`src/rtl/analyzer_pkg.sv`:
```
// Shared constants for the analyzer read bridge: FSM states, response codes,
// the legal read window and the error word.
package analyzer_pkg;

   localparam logic [0:0]  ST_RD_IDLE  = 1'b0;
   localparam logic [0:0]  ST_RD_DATA  = 1'b1;

   localparam logic [1:0]  RESP_OKAY   = 2'b00;
   localparam logic [1:0]  RESP_SLVERR = 2'b10;

   localparam logic [31:0] WIN_LO      = 32'h0100_0000;
   localparam logic [31:0] WIN_HI      = 32'h01FF_FFFF;
   localparam logic [31:0] ERR_WORD    = 32'hFFFF_FFFF;

   // Reserved burst encodings (2'b10, 2'b11) and out-of-window addresses are errors.
   function automatic logic burst_is_err(input logic [31:0] addr, input logic [1:0] burst);
      return burst[1] || (addr < WIN_LO) || (addr > WIN_HI);
   endfunction

endpackage

```
`src/rtl/analyzer_rd_fifo.sv`:
```
// Synchronous prefetch FIFO, DEPTH x 32, with occupancy count and a clear input.
// DEPTH must be a power of two and at least 2.
module analyzer_rd_fifo #(
   parameter int DEPTH = 4,
   localparam int AW    = $clog2(DEPTH),
   localparam int CNT_W = $clog2(DEPTH) + 1
) (
   input  logic             clk,
   input  logic             rst,
   input  logic             clr,
   input  logic             push,
   input  logic [31:0]      wdata,
   input  logic             pop,
   output logic [31:0]      rdata,
   output logic [CNT_W-1:0] count,
   output logic             empty,
   output logic             full
);

   localparam logic [CNT_W-1:0] DEPTH_C = CNT_W'(DEPTH);

   logic [31:0]      r_mem [DEPTH];
   logic [AW-1:0]    r_wr_ptr;
   logic [AW-1:0]    r_rd_ptr;
   logic [CNT_W-1:0] r_count;
   logic             w_push;
   logic             w_pop;

   assign empty  = (r_count == '0);
   assign full   = (r_count == DEPTH_C);
   assign w_push = push && !full;
   assign w_pop  = pop && !empty;
   assign rdata  = r_mem[r_rd_ptr];
   assign count  = r_count;

   always_ff @(posedge clk) begin
      if (w_push) begin
         r_mem[r_wr_ptr] <= wdata;
      end
   end

   always_ff @(posedge clk) begin
      if (rst || clr) begin
         r_wr_ptr <= '0;
         r_rd_ptr <= '0;
         r_count  <= '0;
      end else begin
         if (w_push) r_wr_ptr <= r_wr_ptr + 1'b1;
         if (w_pop)  r_rd_ptr <= r_rd_ptr + 1'b1;
         case ({w_push, w_pop})
            2'b10:   r_count <= r_count + 1'b1;
            2'b01:   r_count <= r_count - 1'b1;
            default: r_count <= r_count;
         endcase
      end
   end

endmodule

```
`src/rtl/analyzer_rd_bridge.sv`:
```
// Read-only slave bridge serving bursts from a prefetched sample store.
// Optional stall timeout is enabled by defining ANALYZER_RD_TIMEOUT_EN.
import analyzer_pkg::*;

module analyzer_rd_bridge #(
   parameter int ID_W        = 4,
   parameter int FIFO_DEPTH  = 4,
   parameter int TIMEOUT_CYC = 1024,
   localparam int CNT_W      = $clog2(FIFO_DEPTH) + 1
) (
   input  logic             clk,
   input  logic             rst,
   input  logic             flush,
   input  logic             src_ready,
   output logic             src_valid,
   input  logic [31:0]      src_data,
   input  logic [ID_W-1:0]  RD_ADDR_ID,
   input  logic [31:0]      RD_ADDR_ADDR,
   input  logic [7:0]       RD_ADDR_LEN,
   input  logic [1:0]       RD_ADDR_BURST,
   input  logic             RD_ADDR_VALID,
   output logic             RD_ADDR_READY,
   output logic [ID_W-1:0]  RD_BACK_ID,
   output logic [31:0]      RD_BACK_DATA,
   output logic [1:0]       RD_BACK_RESP,
   output logic             RD_BACK_LAST,
   output logic             RD_BACK_VALID,
   input  logic             RD_DATA_READY,
   output logic [0:0]       o_dbg_state,
   output logic [CNT_W-1:0] o_dbg_fifo_count
);

   // Handshake: a transfer happens on a rising edge where VALID && READY; a
   // source holding VALID keeps its payload stable until that edge.

   logic [0:0]      r_state;
   logic [ID_W-1:0] r_id;
   logic [31:0]     r_addr;
   logic [7:0]      r_len;
   logic [1:0]      r_burst;
   logic [7:0]      r_beat;
   logic            r_inflight;

   logic [31:0]      w_fifo_head;
   logic [CNT_W-1:0] w_fifo_count;
   logic             w_fifo_empty;
   logic             w_fifo_full;
   logic             w_push;
   logic             w_pop;
   logic             w_in_data;
   logic             w_err;
   logic             w_to_beat;
   logic             w_bad_beat;
   logic             w_valid;
   logic             w_last;
   logic             w_rd_hs;

   assign w_in_data = (r_state == ST_RD_DATA);
   assign w_err     = burst_is_err(r_addr, r_burst);

   // Prefetch runs regardless of the FSM; the in-flight word reserves a slot.
   assign src_valid = !rst && src_ready && !flush &&
                      ((int'(w_fifo_count) + int'(r_inflight)) < FIFO_DEPTH);
   assign w_push    = r_inflight && !flush;

   analyzer_rd_fifo #(
      .DEPTH (FIFO_DEPTH)
   ) u_fifo (
      .clk   (clk),
      .rst   (rst),
      .clr   (flush),
      .push  (w_push),
      .wdata (src_data),
      .pop   (w_pop),
      .rdata (w_fifo_head),
      .count (w_fifo_count),
      .empty (w_fifo_empty),
      .full  (w_fifo_full)
   );

`ifdef ANALYZER_RD_TIMEOUT_EN
   localparam int TO_W = $clog2(TIMEOUT_CYC + 1);
   localparam logic [TO_W-1:0] TO_LIMIT = TO_W'(TIMEOUT_CYC);

   logic [TO_W-1:0] r_stall_cnt;

   // Saturates at the limit so a pending timeout beat stays stable until taken.
   assign w_to_beat = w_in_data && !w_err && (r_stall_cnt == TO_LIMIT);

   always_ff @(posedge clk) begin
      if (rst || !w_in_data || w_err) begin
         r_stall_cnt <= '0;
      end else if (w_rd_hs) begin
         r_stall_cnt <= '0;
      end else if (w_to_beat) begin
         r_stall_cnt <= r_stall_cnt;
      end else if (w_push) begin
         r_stall_cnt <= '0;
      end else if (w_fifo_empty) begin
         r_stall_cnt <= r_stall_cnt + 1'b1;
      end
   end
`else
   assign w_to_beat = 1'b0;
`endif

   assign w_bad_beat = w_err || w_to_beat;
   assign w_valid    = !rst && w_in_data && (w_bad_beat || !w_fifo_empty);
   assign w_last     = w_valid && (r_beat == r_len);
   assign w_rd_hs    = w_valid && RD_DATA_READY;
   assign w_pop      = w_rd_hs && !w_bad_beat;

   assign RD_ADDR_READY = !rst && (r_state == ST_RD_IDLE);
   assign RD_BACK_VALID = w_valid;
   assign RD_BACK_LAST  = w_last;
   assign RD_BACK_ID    = rst ? '0 : r_id;
   assign RD_BACK_DATA  = rst ? '0 : (w_bad_beat ? ERR_WORD : w_fifo_head);
   assign RD_BACK_RESP  = (rst || !w_bad_beat) ? RESP_OKAY : RESP_SLVERR;

   assign o_dbg_state      = r_state;
   assign o_dbg_fifo_count = w_fifo_count;

   always_ff @(posedge clk) begin
      if (rst) begin
         r_inflight <= 1'b0;
      end else begin
         r_inflight <= src_valid;
      end
   end

   always_ff @(posedge clk) begin
      if (rst) begin
         r_state <= ST_RD_IDLE;
         r_id    <= '0;
         r_addr  <= '0;
         r_len   <= '0;
         r_burst <= '0;
         r_beat  <= '0;
      end else begin
         case (r_state)
            ST_RD_IDLE: begin
               r_beat <= '0;
               if (RD_ADDR_VALID) begin
                  r_id    <= RD_ADDR_ID;
                  r_addr  <= RD_ADDR_ADDR;
                  r_len   <= RD_ADDR_LEN;
                  r_burst <= RD_ADDR_BURST;
                  r_state <= ST_RD_DATA;
               end
            end
            ST_RD_DATA: begin
               if (w_rd_hs) begin
                  if (w_last) begin
                     r_beat  <= '0;
                     r_state <= ST_RD_IDLE;
                  end else begin
                     r_beat <= r_beat + 1'b1;
                  end
               end
            end
            default: r_state <= ST_RD_IDLE;
         endcase
      end
   end

   logic w_unused;
   assign w_unused = w_fifo_full;

endmodule

```
`config.mk`:
```
export PLATFORM = asap7
export DESIGN_NAME = analyzer_rd_bridge
export DESIGN_NICKNAME = d
export VERILOG_FILES = /design/src/rtl/analyzer_pkg.sv /design/src/rtl/analyzer_rd_fifo.sv /design/src/rtl/analyzer_rd_bridge.sv
export SDC_FILE = /design/constraint.sdc
export NUM_CORES = 1
export LEC_CHECK = 0
export ABC_AREA = 1
export BUFFER_PORTS_ARGS = -buffer_cell BUFx2_ASAP7_75t_R
export CAP_MARGIN = 20
export CORE_AREA = 2 2 15.4 18.2
export CORNER = TC
export DETAILED_ROUTE_END_ITERATION = 8
export DIE_AREA = 0 0 17.4 20.2
export PLACE_DENSITY_LB_ADDON = 0.1
export RECOVER_POWER = 100
export SKIP_CTS_REPAIR_TIMING = 1
export SYNTH_ARGS = -nofsm -noshare
export SYNTH_HDL_FRONTEND = slang
export SYNTH_HIERARCHICAL = 1
export SYNTH_MINIMUM_KEEP_SIZE = 0
export SYNTH_SLANG_ARGS = --single-unit
```
`constraint.sdc`:
```
# times in ps, capacitances in fF
create_clock -name clk -period 580 [get_ports clk]
set_input_delay 174 -clock clk [delete_from_list [all_inputs] [get_ports clk]]
set_output_delay 174 -clock clk [all_outputs]
set_load 2 [all_outputs]
```
# [After elaboration in Yosys (flattened, before gate mapping)]
# Memories as Yosys holds them, arrays and structs flattened. A register that Yosys moved wholly into a read port is not among the register bits.
# Index checks and enable logic that the tools add are counted.
# Widths: inputs -> output; s select.
[totals] ram_bits=128 latch_bits=0 reg_bits=63 word_cells=67 n_memories=1 rom_bits=0
[classes] div=0 n_lt_le_gt_ge=3 shifts=0 n_reduce_logical=25 n_mul=0 n_addsub=6 n_bitwise=1 mux=16 n_eq_ne=5
[memory_table] name="u_fifo.r_mem" words=4 word_bits=32 read_ports=1 rd_clocked_by_memory_dff=1 wr=1 line="analyzer_rd_fifo.sv:22" rtl="logic [31:0] r_mem [DEPTH];"
[ops] cell="$mux 32" count=2
[ops] cell="$gt 32x25->1 const B" count=1
[ops] cell="$lt 32x25->1 const B" count=1
[ops] cell="$mux 8" count=2
[ops] cell="$pmux 8 s2" count=1
[ops] cell="$logic_and 1x1->1" count=12
[ops] cell="$add 8x1->8 const B" count=1
[ops] cell="$eq 8x8->1" count=1
[ops] cell="$mux 2" count=3
[ops] cell="$pmux 3 s2" count=1
[ops] cell="$logic_not 1->1" count=5
[ops] cell="$logic_or 1x1->1" count=5
[ops] cell="$mux 1" count=5
[ops] cell="$add 2x1->2 const B" count=2
[ops] cell="$add 3x1->4" count=1
[ops] cell="$lt 4x3->1 const B" count=1
[ops] cell="$mux 4" count=1
[ops] cell="$add 3x1->3 const B" count=1
[ops] cell="$eq 3x3->1 const B" count=1
[ops] cell="$logic_not 3->1" count=1
[ops] cell="$sub 3x1->3 const B" count=1
[ops] cell="$eq 2x1->1 const B" count=1
[ops] cell="$eq 2x2->1 const B" count=1
[ops] cell="$ne 2x1->1 const B" count=1
[ops] cell="4 further kinds" count=4

# [Longest topological paths before layout]
# Gate-level depths: netlist of the first run.
[depth] depth_word=10 mapped_depth=13 depth_no_buf=13

# [By module]
# The synthesis of the first run kept the hierarchy.
[by_module_without_submodules] module="analyzer_rd_fifo" area_each_um2=87.130 seq_area_each_um2=39.949 cells_each=648 n_inst=1
[by_module_without_submodules] module="analyzer_rd_bridge" area_each_um2=28.169 seq_area_each_um2=9.040 cells_each=225 n_inst=1

# [Worst setup path before layout of the first run]
# No wires, ideal clock.
[synth_path] kind="input -> output" start="input port rst" end="output port src_valid" slack_ps=109.4 n_path_buf=2 path_stages=4 t_arrival_ps=296.6 path_cell_list="BUFx3 INVx1 BUFx2 AND5x1"
[synth_between] elab_chain_cells=4
[synth_rtl] item="from (decl)" line="analyzer_rd_bridge.sv:12" rtl="input logic rst,"
[synth_rtl] item="$logic_not 1->1" line="analyzer_rd_bridge.sv:62" rtl="assign src_valid = !rst && src_ready && !flush &&"
[synth_rtl] item="$logic_and 1x1->1 (3 in series)" line="analyzer_rd_bridge.sv:62"
[synth_rtl] item="to (decl)" line="analyzer_rd_bridge.sv:15" rtl="output logic src_valid,"
# No other way between the ends.

==> results list, run 1 <==
- FF-to-FF setup slack: 134 ps
- The root buffer cell chosen for the clock tree is BUFx4.
- Launching element type of the critical path: flip-flop
- After detailed routing, the average wire length per cell comes to 2.08 um.
- In the final design database the tool counted 1,033 nets.
- Launch instance of the worst min-delay path: u_fifo/r_mem[3][0]
- Setup violations remaining at the end of the flow were counted as 0.
* Clock skew after layout: 5.92 ps
- Cell family with the largest share of critical-path delay: buffers and inverters
* DR DRC count: 0
- Post-Syn Instances: 872
- After detailed routing, the number of vias per cell comes to 6.98.
- Max FO, Critical Path: 19
* M4 Wirelength: 195 um
* Number of levels in the clock H-tree: 4
- At the worst endpoint, the required time is 406 ps.
* Post-layout min period: 545 ps
- The Yosys step of the flow raised 33 warnings.
* Number of buffers created by CTS: 17
- Static timing analysis puts the maximum clock frequency at 1.83 GHz.
- The min-delay analysis places its worst path in the category reg -> reg.
- Unrepaired setup endpoints after global routing: false
* Sum of net half-perimeters after detailed placement: 1510 um
* Worst slew margin relative to its limit: 0.118
- Max-capacitance violation count: 0
- In this run the standard cell core region covers 212 um^2.
- Syn Nets: 956
- Via total after detailed routing: 7,533
- The congestion estimate from routability-driven global placement came to 0.562.
- Kind of end point of the critical path: primary output
- Of the cells placed in the final design, the portion with a size suffix greater than 1 is 0.284.
* Initial cell density of the core: 0.542
- Vias in the first global route: 7,440
- Clock latency on the worst-skew pair: 85 ps
* Result of the run: complete, no violations
* Number of clock sinks seen by CTS: 168
- The first detailed-routing pass ran for 4 iterations.
* Most common cell after layout, fill and taps aside: AO21x1
- Number of top-level pins: 130
- M3 layer wire length in the routed design: 1100 um
* Sum of overflow across all layers after global routing: 0
- Number of buffer cells added on primary ports: 103
- For this block, the routed nets add up to 2250 um of wire.
- Worst r2r src: u_fifo/count[2]
- Summed over all failing endpoints, the final setup total negative slack is 0 ps.
* Start-to-end type of the worst setup path: reg -> out
- Total power density per cell area: 7070 nW/um^2
* Number of antenna diodes: 0
- Standby leakage power: 0.117 uW
* Peak supply drop: 2.54 mV
- For this block, wires on M2 add up to 868 um.
* Hold violation total from the final report: 0
- Clock tree from TritonCTS: built
* Actual slew at the worst max-slew pin: 282 ps
- Entering global routing, the biggest net connects 65 pins.
- Relative to the synthesized area, the layout overhead comes to 11.2%.
* Period Utilization, post-route: 0.940
- The number of buffers and inverters on the critical path is 3.
- Height of the die: 20.2 um
- The critical path goes through INVx1 -> BUFx2 -> AO21x1 -> AO21x1 -> NAND2x1 -> AO21x1 -> BUFx2.
- The mapped netlist covers 115 um^2.
- Horizontal die dimension: 17.4 um
- Critical path's largest stage delay: 65 ps
* Number of nets with antenna violations after routing: 0
* Top library cells by usage in the layout, fill and taps aside: AO21x1, DFFHQNx1, NAND2x1
* Cell type of the slowest stage on the worst timing path: BUFx2
- Data on the critical path arrives at its endpoint at 371 ps.
* Clock-pin transition on the worst setup and hold timing paths: 16 ps
* Syn_area_per_cell: 0.132 um^2
- End-of-flow core utilization: 0.603
* Gr usage total: 0.0781
- In this run, the number of DRC markers left after iteration 0 of detailed routing was 170.
- Row count: 59
- The cell that appears most often on the critical path is AO21x1.
- The first global-routing pass estimated 3630 um of wire.
* Die Area: 351 um^2
* Buffer levels on the longest clock path: 2
- Fin. max-slew vios: 0
[final timing paths]
path,end,cells after the start
worst max register to register,u_fifo/r_mem[1][2],7
worst max-delay path,RD_BACK_DATA[27],7
worst min register to register,u_fifo/r_mem[3][0],2
worst min-delay path,u_fifo/r_mem[3][0],2
[final cells by class]
cell class                      instances  area [um^2]
Clock buffer                           27         6.31
Clock inverter                          5        0.773
Fill cell                            1104         84.3
Inverter                               28         1.33
Multi-Input combinational cell        611         58.2
Sequential cell                       168         49.0
Tap cell                              118         3.44
Tie cell                                1       0.0437
Timing Repair Buffer                  122         9.05
[registers in the layout, summed over array words and instances (netlist names), named ones only]
name / flops
r_beat: 8
r_addr: 8
o_dbg_state: 1
r_id: 4
r_len: 8
r_inflight: 1
u_fifo/r_wr_ptr: 2
u_fifo/r_mem: 128
u_fifo/count: 3
u_fifo/r_rd_ptr: 2
r_burst: 1
[tightest hold or removal path, delay by kind of cell, from the launching register on]
family / cells / cell delay [ps]
flip-flops: 1 / 53
AND/OR/NAND/NOR: 1 / 10
AO/OA/AOI/OAI: 1 / 16
[metrics by stage]
step / std cells / setup WS [ps] / power (uW) / instance area [um^2] / hold WS, ps
detailed placement: 1048 / 49.6 / 544 / 121 / 64.4
global placement: 1048 / 50.0 / 542 / 121 / 64.5
finish: 1080 / 34.7 / 906 / 128 / 65.1
floorplan: 872 / 109 / 516 / 115 / 62.9
global route: 1080 / 15.8 / 926 / 128 / 66.7
CTS: 1080 / 42.5 / 910 / 128 / 64.9
[per-layer routing]
layer  global-route usage  vias up  part of all wire
M2                  0.165     4052              0.39
M3                  0.160      339              0.49
M1                      -     3073                 -
M6                      0        0                 0
M4                 0.0302       69             0.087
M5                 0.0253        0             0.039
M7                      0        -                 0
[report_power, final]
group	switching, uW	leakage, uW	total, uW	internal, uW
logic	59.6	0.0695	137	76.9
clock network	138	0.0104	374	236
registers	16.8	0.0367	395	379
total	214	0.117	906	691
Note: power is estimated with default switching activity, not from simulation.
==> run 2, diff against run 1 <==
Settings changed: CORE_AREA 2 2 15.4 18.2 to 2 2 15.7 18.7, DIE_AREA 0 0 17.4 20.2 to 0 0 17.7 20.7.
Clock period 580 ps to 480 ps, I/O delays scaled along.
==> results list, run 2 (synthesis gave the netlist of run 1 again) <==
- # nets final: 1,038
- The flow ran to the end, and the final reports show no timing, DRC or antenna violations.
- Actual slew at the worst max-slew pin: 289 ps
- In the layout the commonest cells are AO21x1, DFFHQNx1, NAND2x1.
- In the final layout, the share of cells above drive strength 1 is 0.290.
* DR DRC count: 0
- Wire length after detailed routing: 2310 um
* Pin count of the biggest net entering global routing: 65
- VDD sags by at most 2.86 mV.
- Period Utilization, post-route: 0.972
- Die Area: 366 um^2
- Post-layout min period: 466 ps
- In this run the most critical hold path is launched from u_fifo/r_mem[3][29].
* Wire length of the first global-routing pass: 3670 um
- After clock tree synthesis, the clock-pin slew on the worst setup and hold paths is 18 ps.
- The worst register-to-register path has a setup slack of 140 ps.
- Row count: 61
- The number of slew-limit violations in the final report is 0.
* Unrepaired setup endpoints after global routing: true
- Number of antenna diodes: 0
- Adding up every negative setup slack in the final design gives 0 ps.
- The initial utilization of the core area, before any placement, comes to 0.514.
* Number of clock sinks seen by CTS: 168
* Max FO, Critical Path: 44
- The tree is rooted in a BUFx4.
- Clock tree from TritonCTS: built
- Setup violations remaining at the end of the flow were counted as 0.
- The critical path is of the reg -> out type.
- Synth-to-layout area growth: 12.1%
* Standby leakage power: 0.118 uW
- For this run the aggregate overflow at the end of global routing stands at 0.
* Horizontal die dimension: 17.7 um
- Buffer levels on the longest clock path: 2
* Most common cell after layout, fill and taps aside: AO21x1
- Buffers inserted during clock tree synthesis total 17.
- For this design the top-level I/O count stands at 130.
- Detailed placement finished with a half-perimeter wire length of 1530 um.
- Power comes to 1090 uW.
- Initial drt markers: 170
- In this run the cell area measured after placement is 122 um^2.
- Using the TritonRoute via totals, the vias-per-cell ratio works out to 7.04.
- Design Area, Final: 129 um^2
- Measured along the y axis, the die boundary spans 20.7 um.
- Number of levels in the clock H-tree: 4
- Final hold analysis gives a worst-case slack of 65.1 ps.
- Vias in the first global route: 7,464
- During placement, the flow inserted port buffers numbering 103.
- STA classifies the critical path endpoint as a primary output.
- Average detailed-routed wire length per instance: 2.12 um
- End-of-flow core utilization: 0.576
- Worst r2r src: u_fifo/count[2]
* Number of nets with antenna violations after routing: 0
- The worst pin sits at a relative slew slack of 0.0980.
* Gr usage total: 0.0755
* Max-capacitance violation count: 0
- GP Congestion: 0.550
- On the final layout, the worst clock skew is 6.61 ps.
- Via total after detailed routing: 7,666
* Launching element type of the critical path: flip-flop
- The filler cells instantiated in the layout total 1,163.
- The register with the most flip-flops in the final layout is u_fifo/r_mem.
* Total power density per cell area: 8450 nW/um^2
- Hold violation total from the final report: 0
- Timing would allow up to 2.14 GHz.
* WP data arrival: 322 ps
- Area of the core: 224 um^2
- The tightest min-delay check is of the reg -> reg type.
- Before antenna repair, the detailed router went through 4 iterations.
- Data on the critical path is required at its endpoint by 336 ps.
* Clock latency on the worst-skew pair: 86 ps
- Flip-flop count of the largest register after layout: 128
-- run 2: cell count changes in the layout (fill, tap and decap cells not counted), sizes merged --
cell     change
CKINVDC      +1
BUF          +4
-- run 2: cell type report --
| type | instances | area [um^2] | area share |
|---|---|---|---|
| inverter | 28 | 1.34 | 0.0104 |
| multi-input combinational | 611 | 58.2 | 0.451 |
| clock inverter | 6 | 1.04 | 0.00802 |
| sequential | 168 | 49.0 | 0.379 |
| tie | 1 | 0.0437 | 0.000339 |
| clock buffer | 26 | 6.11 | 0.0473 |
| tap | 122 | 3.56 | 0.0275 |
| timing repair buffer | 127 | 9.81 | 0.0760 |
-- run 2: worst max-delay path, cell delays in order (launching register included) --
cell and delay, ps:
DFFHQNx2 67, BUFx4f 48, AO21x1 35, AO21x1 24, NAND2x1 14, AO21x1 21
BUFx2 22
-- run 2: routing by layer --
layer	global-route usage	wire length, um
M3	0.162	1190
M4	0.0261	189
M7	0	0
M2	0.152	840
M6	0	0
M5	0.0264	89
-- run 2: per-stage QoR --
stage                     std cells  setup WS, ps
after floorplan                 872          69.4
after global placement         1051          34.0
after detailed placement       1051          29.8
after CTS                      1083         0.830
after global routing           1089         -2.40
final                          1089          13.6
-- run 2: final timing paths --
| path | cells after the start | endpoint |
|---|---|---|
| max reg2reg | 9 | u_fifo/count[1] |
| min | 2 | u_fifo/r_mem[3][29] |
| min reg2reg | 2 | u_fifo/r_mem[3][29] |
| max | 6 | RD_BACK_DATA[16] |
-- run 2: report_power, final --
part           internal, uW  total, uW  leakage, uW  switching, uW
combinational          94.6        167       0.0714           72.6
sequential              457        478       0.0367           20.3
clock                   278        446       0.0101            168
==> run 3, diff against run 2 <==
Settings changed: ABC_AREA 1 to default, CORE_AREA 2 2 15.7 18.7 to 2 2 16 19, DIE_AREA 0 0 17.7 20.7 to 0 0 18 21.
==> results list, run 3 <==
* Via total after detailed routing: 8,022
* Die Area: 378 um^2
* Area of the core: 233 um^2
* Syn Nets: 1,038
- Wire length after detailed routing: 2520 um
- The critical path is of the reg -> out type.
- Setup repair after global routing could not meet its margin everywhere.
- In the finished design, the share of the clock period the worst path needs comes to 0.976.
- Design Area, Final: 134 um^2
* Pin count of the biggest net entering global routing: 77
* Post-layout min period: 468 ps
* Post-Syn Instances: 954
* Max-capacitance violation count: 0
- Total power density per cell area: 7700 nW/um^2
- Port buffering added 103 buffers.
- Worst Path Required: 336 ps
* Clk Tree Root Cell: BUFx4
* Hold violation total from the final report: 0
* Fill count: 1,293
* Initial cell density of the core: 0.515
- Each instance of the synthesized netlist takes up on average 0.126 um^2.
- Result of the run: complete, no violations
- DR DRC count: 0
- In the final design database the tool counted 1,118 nets.
- Proportion of layout cells with a drive suffix above 1: 0.401
- The via count of the first global-routing pass was 7,268.
- Aggregate negative setup slack: 0 ps
- Post-synthesis instance area: 120 um^2
* Wire length of the first global-routing pass: 3720 um
* Overall power consumption: 1030 uW
- Sum of overflow across all layers after global routing: 0
- Number of clock sinks seen by CTS: 168
- Yosys synthesis warning count: 33
- For this block, the initial DRC count from the detailed router was 168.
* Clock tree from TritonCTS: built
* Cell Area, Placed: 126 um^2
- Once detailed placement completed, the half-perimeter wirelength came to 1540 um.
- Routed via count divided by cell count: 6.86
* Setup violation total in the final timing report: 0
- Number of levels in the clock H-tree: 4
* DR pass1 iterations: 4
- Leaving out fill and tap cells, the most frequent cell in the layout is DFFHQNx1.
- The worst hold path belongs to the class reg -> reg.
- Flip-flop count of the largest register after layout: 128
* Peak supply drop: 3.70 mV
- GP Congestion: 0.533
- Clock-pin slew was measured on the worst setup and hold paths at 16 ps.
* Cell count after placement: 1,128
- Number of antenna diodes: 0
- For this design the static power due to leakage is 0.131 uW.
* Average detailed-routed wire length per instance: 2.15 um
- Top library cells by usage in the layout, fill and taps aside: DFFHQNx1, INVx1, BUFx2
- Launching element type of the critical path: flip-flop
- For the final database, setup skew stands at 5.86 ps.
- Top register by number of flip-flops: u_fifo/r_mem
* Kind of end point of the critical path: primary output
- Row count: 62
* Synth-to-layout area growth: 11.1%
- Number of buffers created by CTS: 17
- Max FO, Critical Path: 13
- Worst slew margin relative to its limit: 0.136
- The later pin in the worst-skew pair is clocked with a latency of 85 ps.
* Number of nets with antenna violations after routing: 0
- Number of top-level pins: 130
* Horizontal die dimension: 18 um
- Fin. max-slew vios: 0
- Gr usage total: 0.0767
* Height of the die: 21 um
* Actual slew at the worst max-slew pin: 276 ps
* Peak Freq: 2.14 GHz
- Non-Filler Instances: 1,170
- WP data arrival: 324 ps
* Buffer levels on the longest clock path: 2
[run 3: cell types whose count changed in the layout (fill, tap and decap cells not counted), sizes merged, moves of 15 or more]
cell | before | now
AND3 | 4 | 73
AO21 | 230 | 160
AOI21 | 17 | 2
INV | 32 | 120
NAND2 | 130 | 96
OA211 | 15 | 60
[run 3: where the power goes]
group	internal [uW]	total [uW]	switching [uW]
Combinational	102	164	62.0
Clock	223	383	160
Sequential	459	481	22.5
[run 3: path summary, 6_finish.rpt]
check / cells past startpoint / slack, ps / startpoint / to
worst max-delay path: 5 / 12 / r_addr[31] / RD_BACK_DATA[1]
worst min-delay path: 1 / 55 / u_fifo/r_mem[1][7] / u_fifo/r_mem[1][7]
worst max register to register: 5 / 72 / u_fifo/r_wr_ptr[1] / u_fifo/r_mem[2][5]
worst min register to register: 1 / 55 / u_fifo/r_mem[1][7] / u_fifo/r_mem[1][7]
[run 3: metal layers]
metal | vias up | wire, um | track usage
M6 | 0 | 0 | 0
M3 | 341 | 1210 | 0.150
M5 | 0 | 98 | 0.0253
M4 | 80 | 170 | 0.0225
M1 | 3313 | - | -
M7 | - | 0 | 0
M2 | 4288 | 1040 | 0.176
[run 3: area by class of cell]
class,instances,area (um^2),share of cell area
Tap cell,124,3.62,0.0271
Tie cell,1,0.0437,0.000328
Clock inverter,6,0.744,0.00557
Sequential cell,168,49.0,0.367
Multi-Input combinational cell,595,58.0,0.434
Timing Repair Buffer,136,11.9,0.0894
Clock buffer,25,5.06,0.0379
Inverter,115,5.06,0.0379
[run 3: critical path, stage by stage, from the launching register on]
cell	delay, ps
DFFHQNx1	62
NAND2x1	12
OR5x1	64
BUFx3	39
OA21x2	34
BUFx2	23
[run 3: through the flow]
stage	util	hold slack [ps]	setup WS, ps
floorplan	-	53.6	60.0
global placement	0.539	54.9	45.2
detailed placement	0.539	55.4	44.4
CTS	0.564	55.4	-20.4
global route	0.572	56.6	-3.23
finish	0.572	55.2	11.7
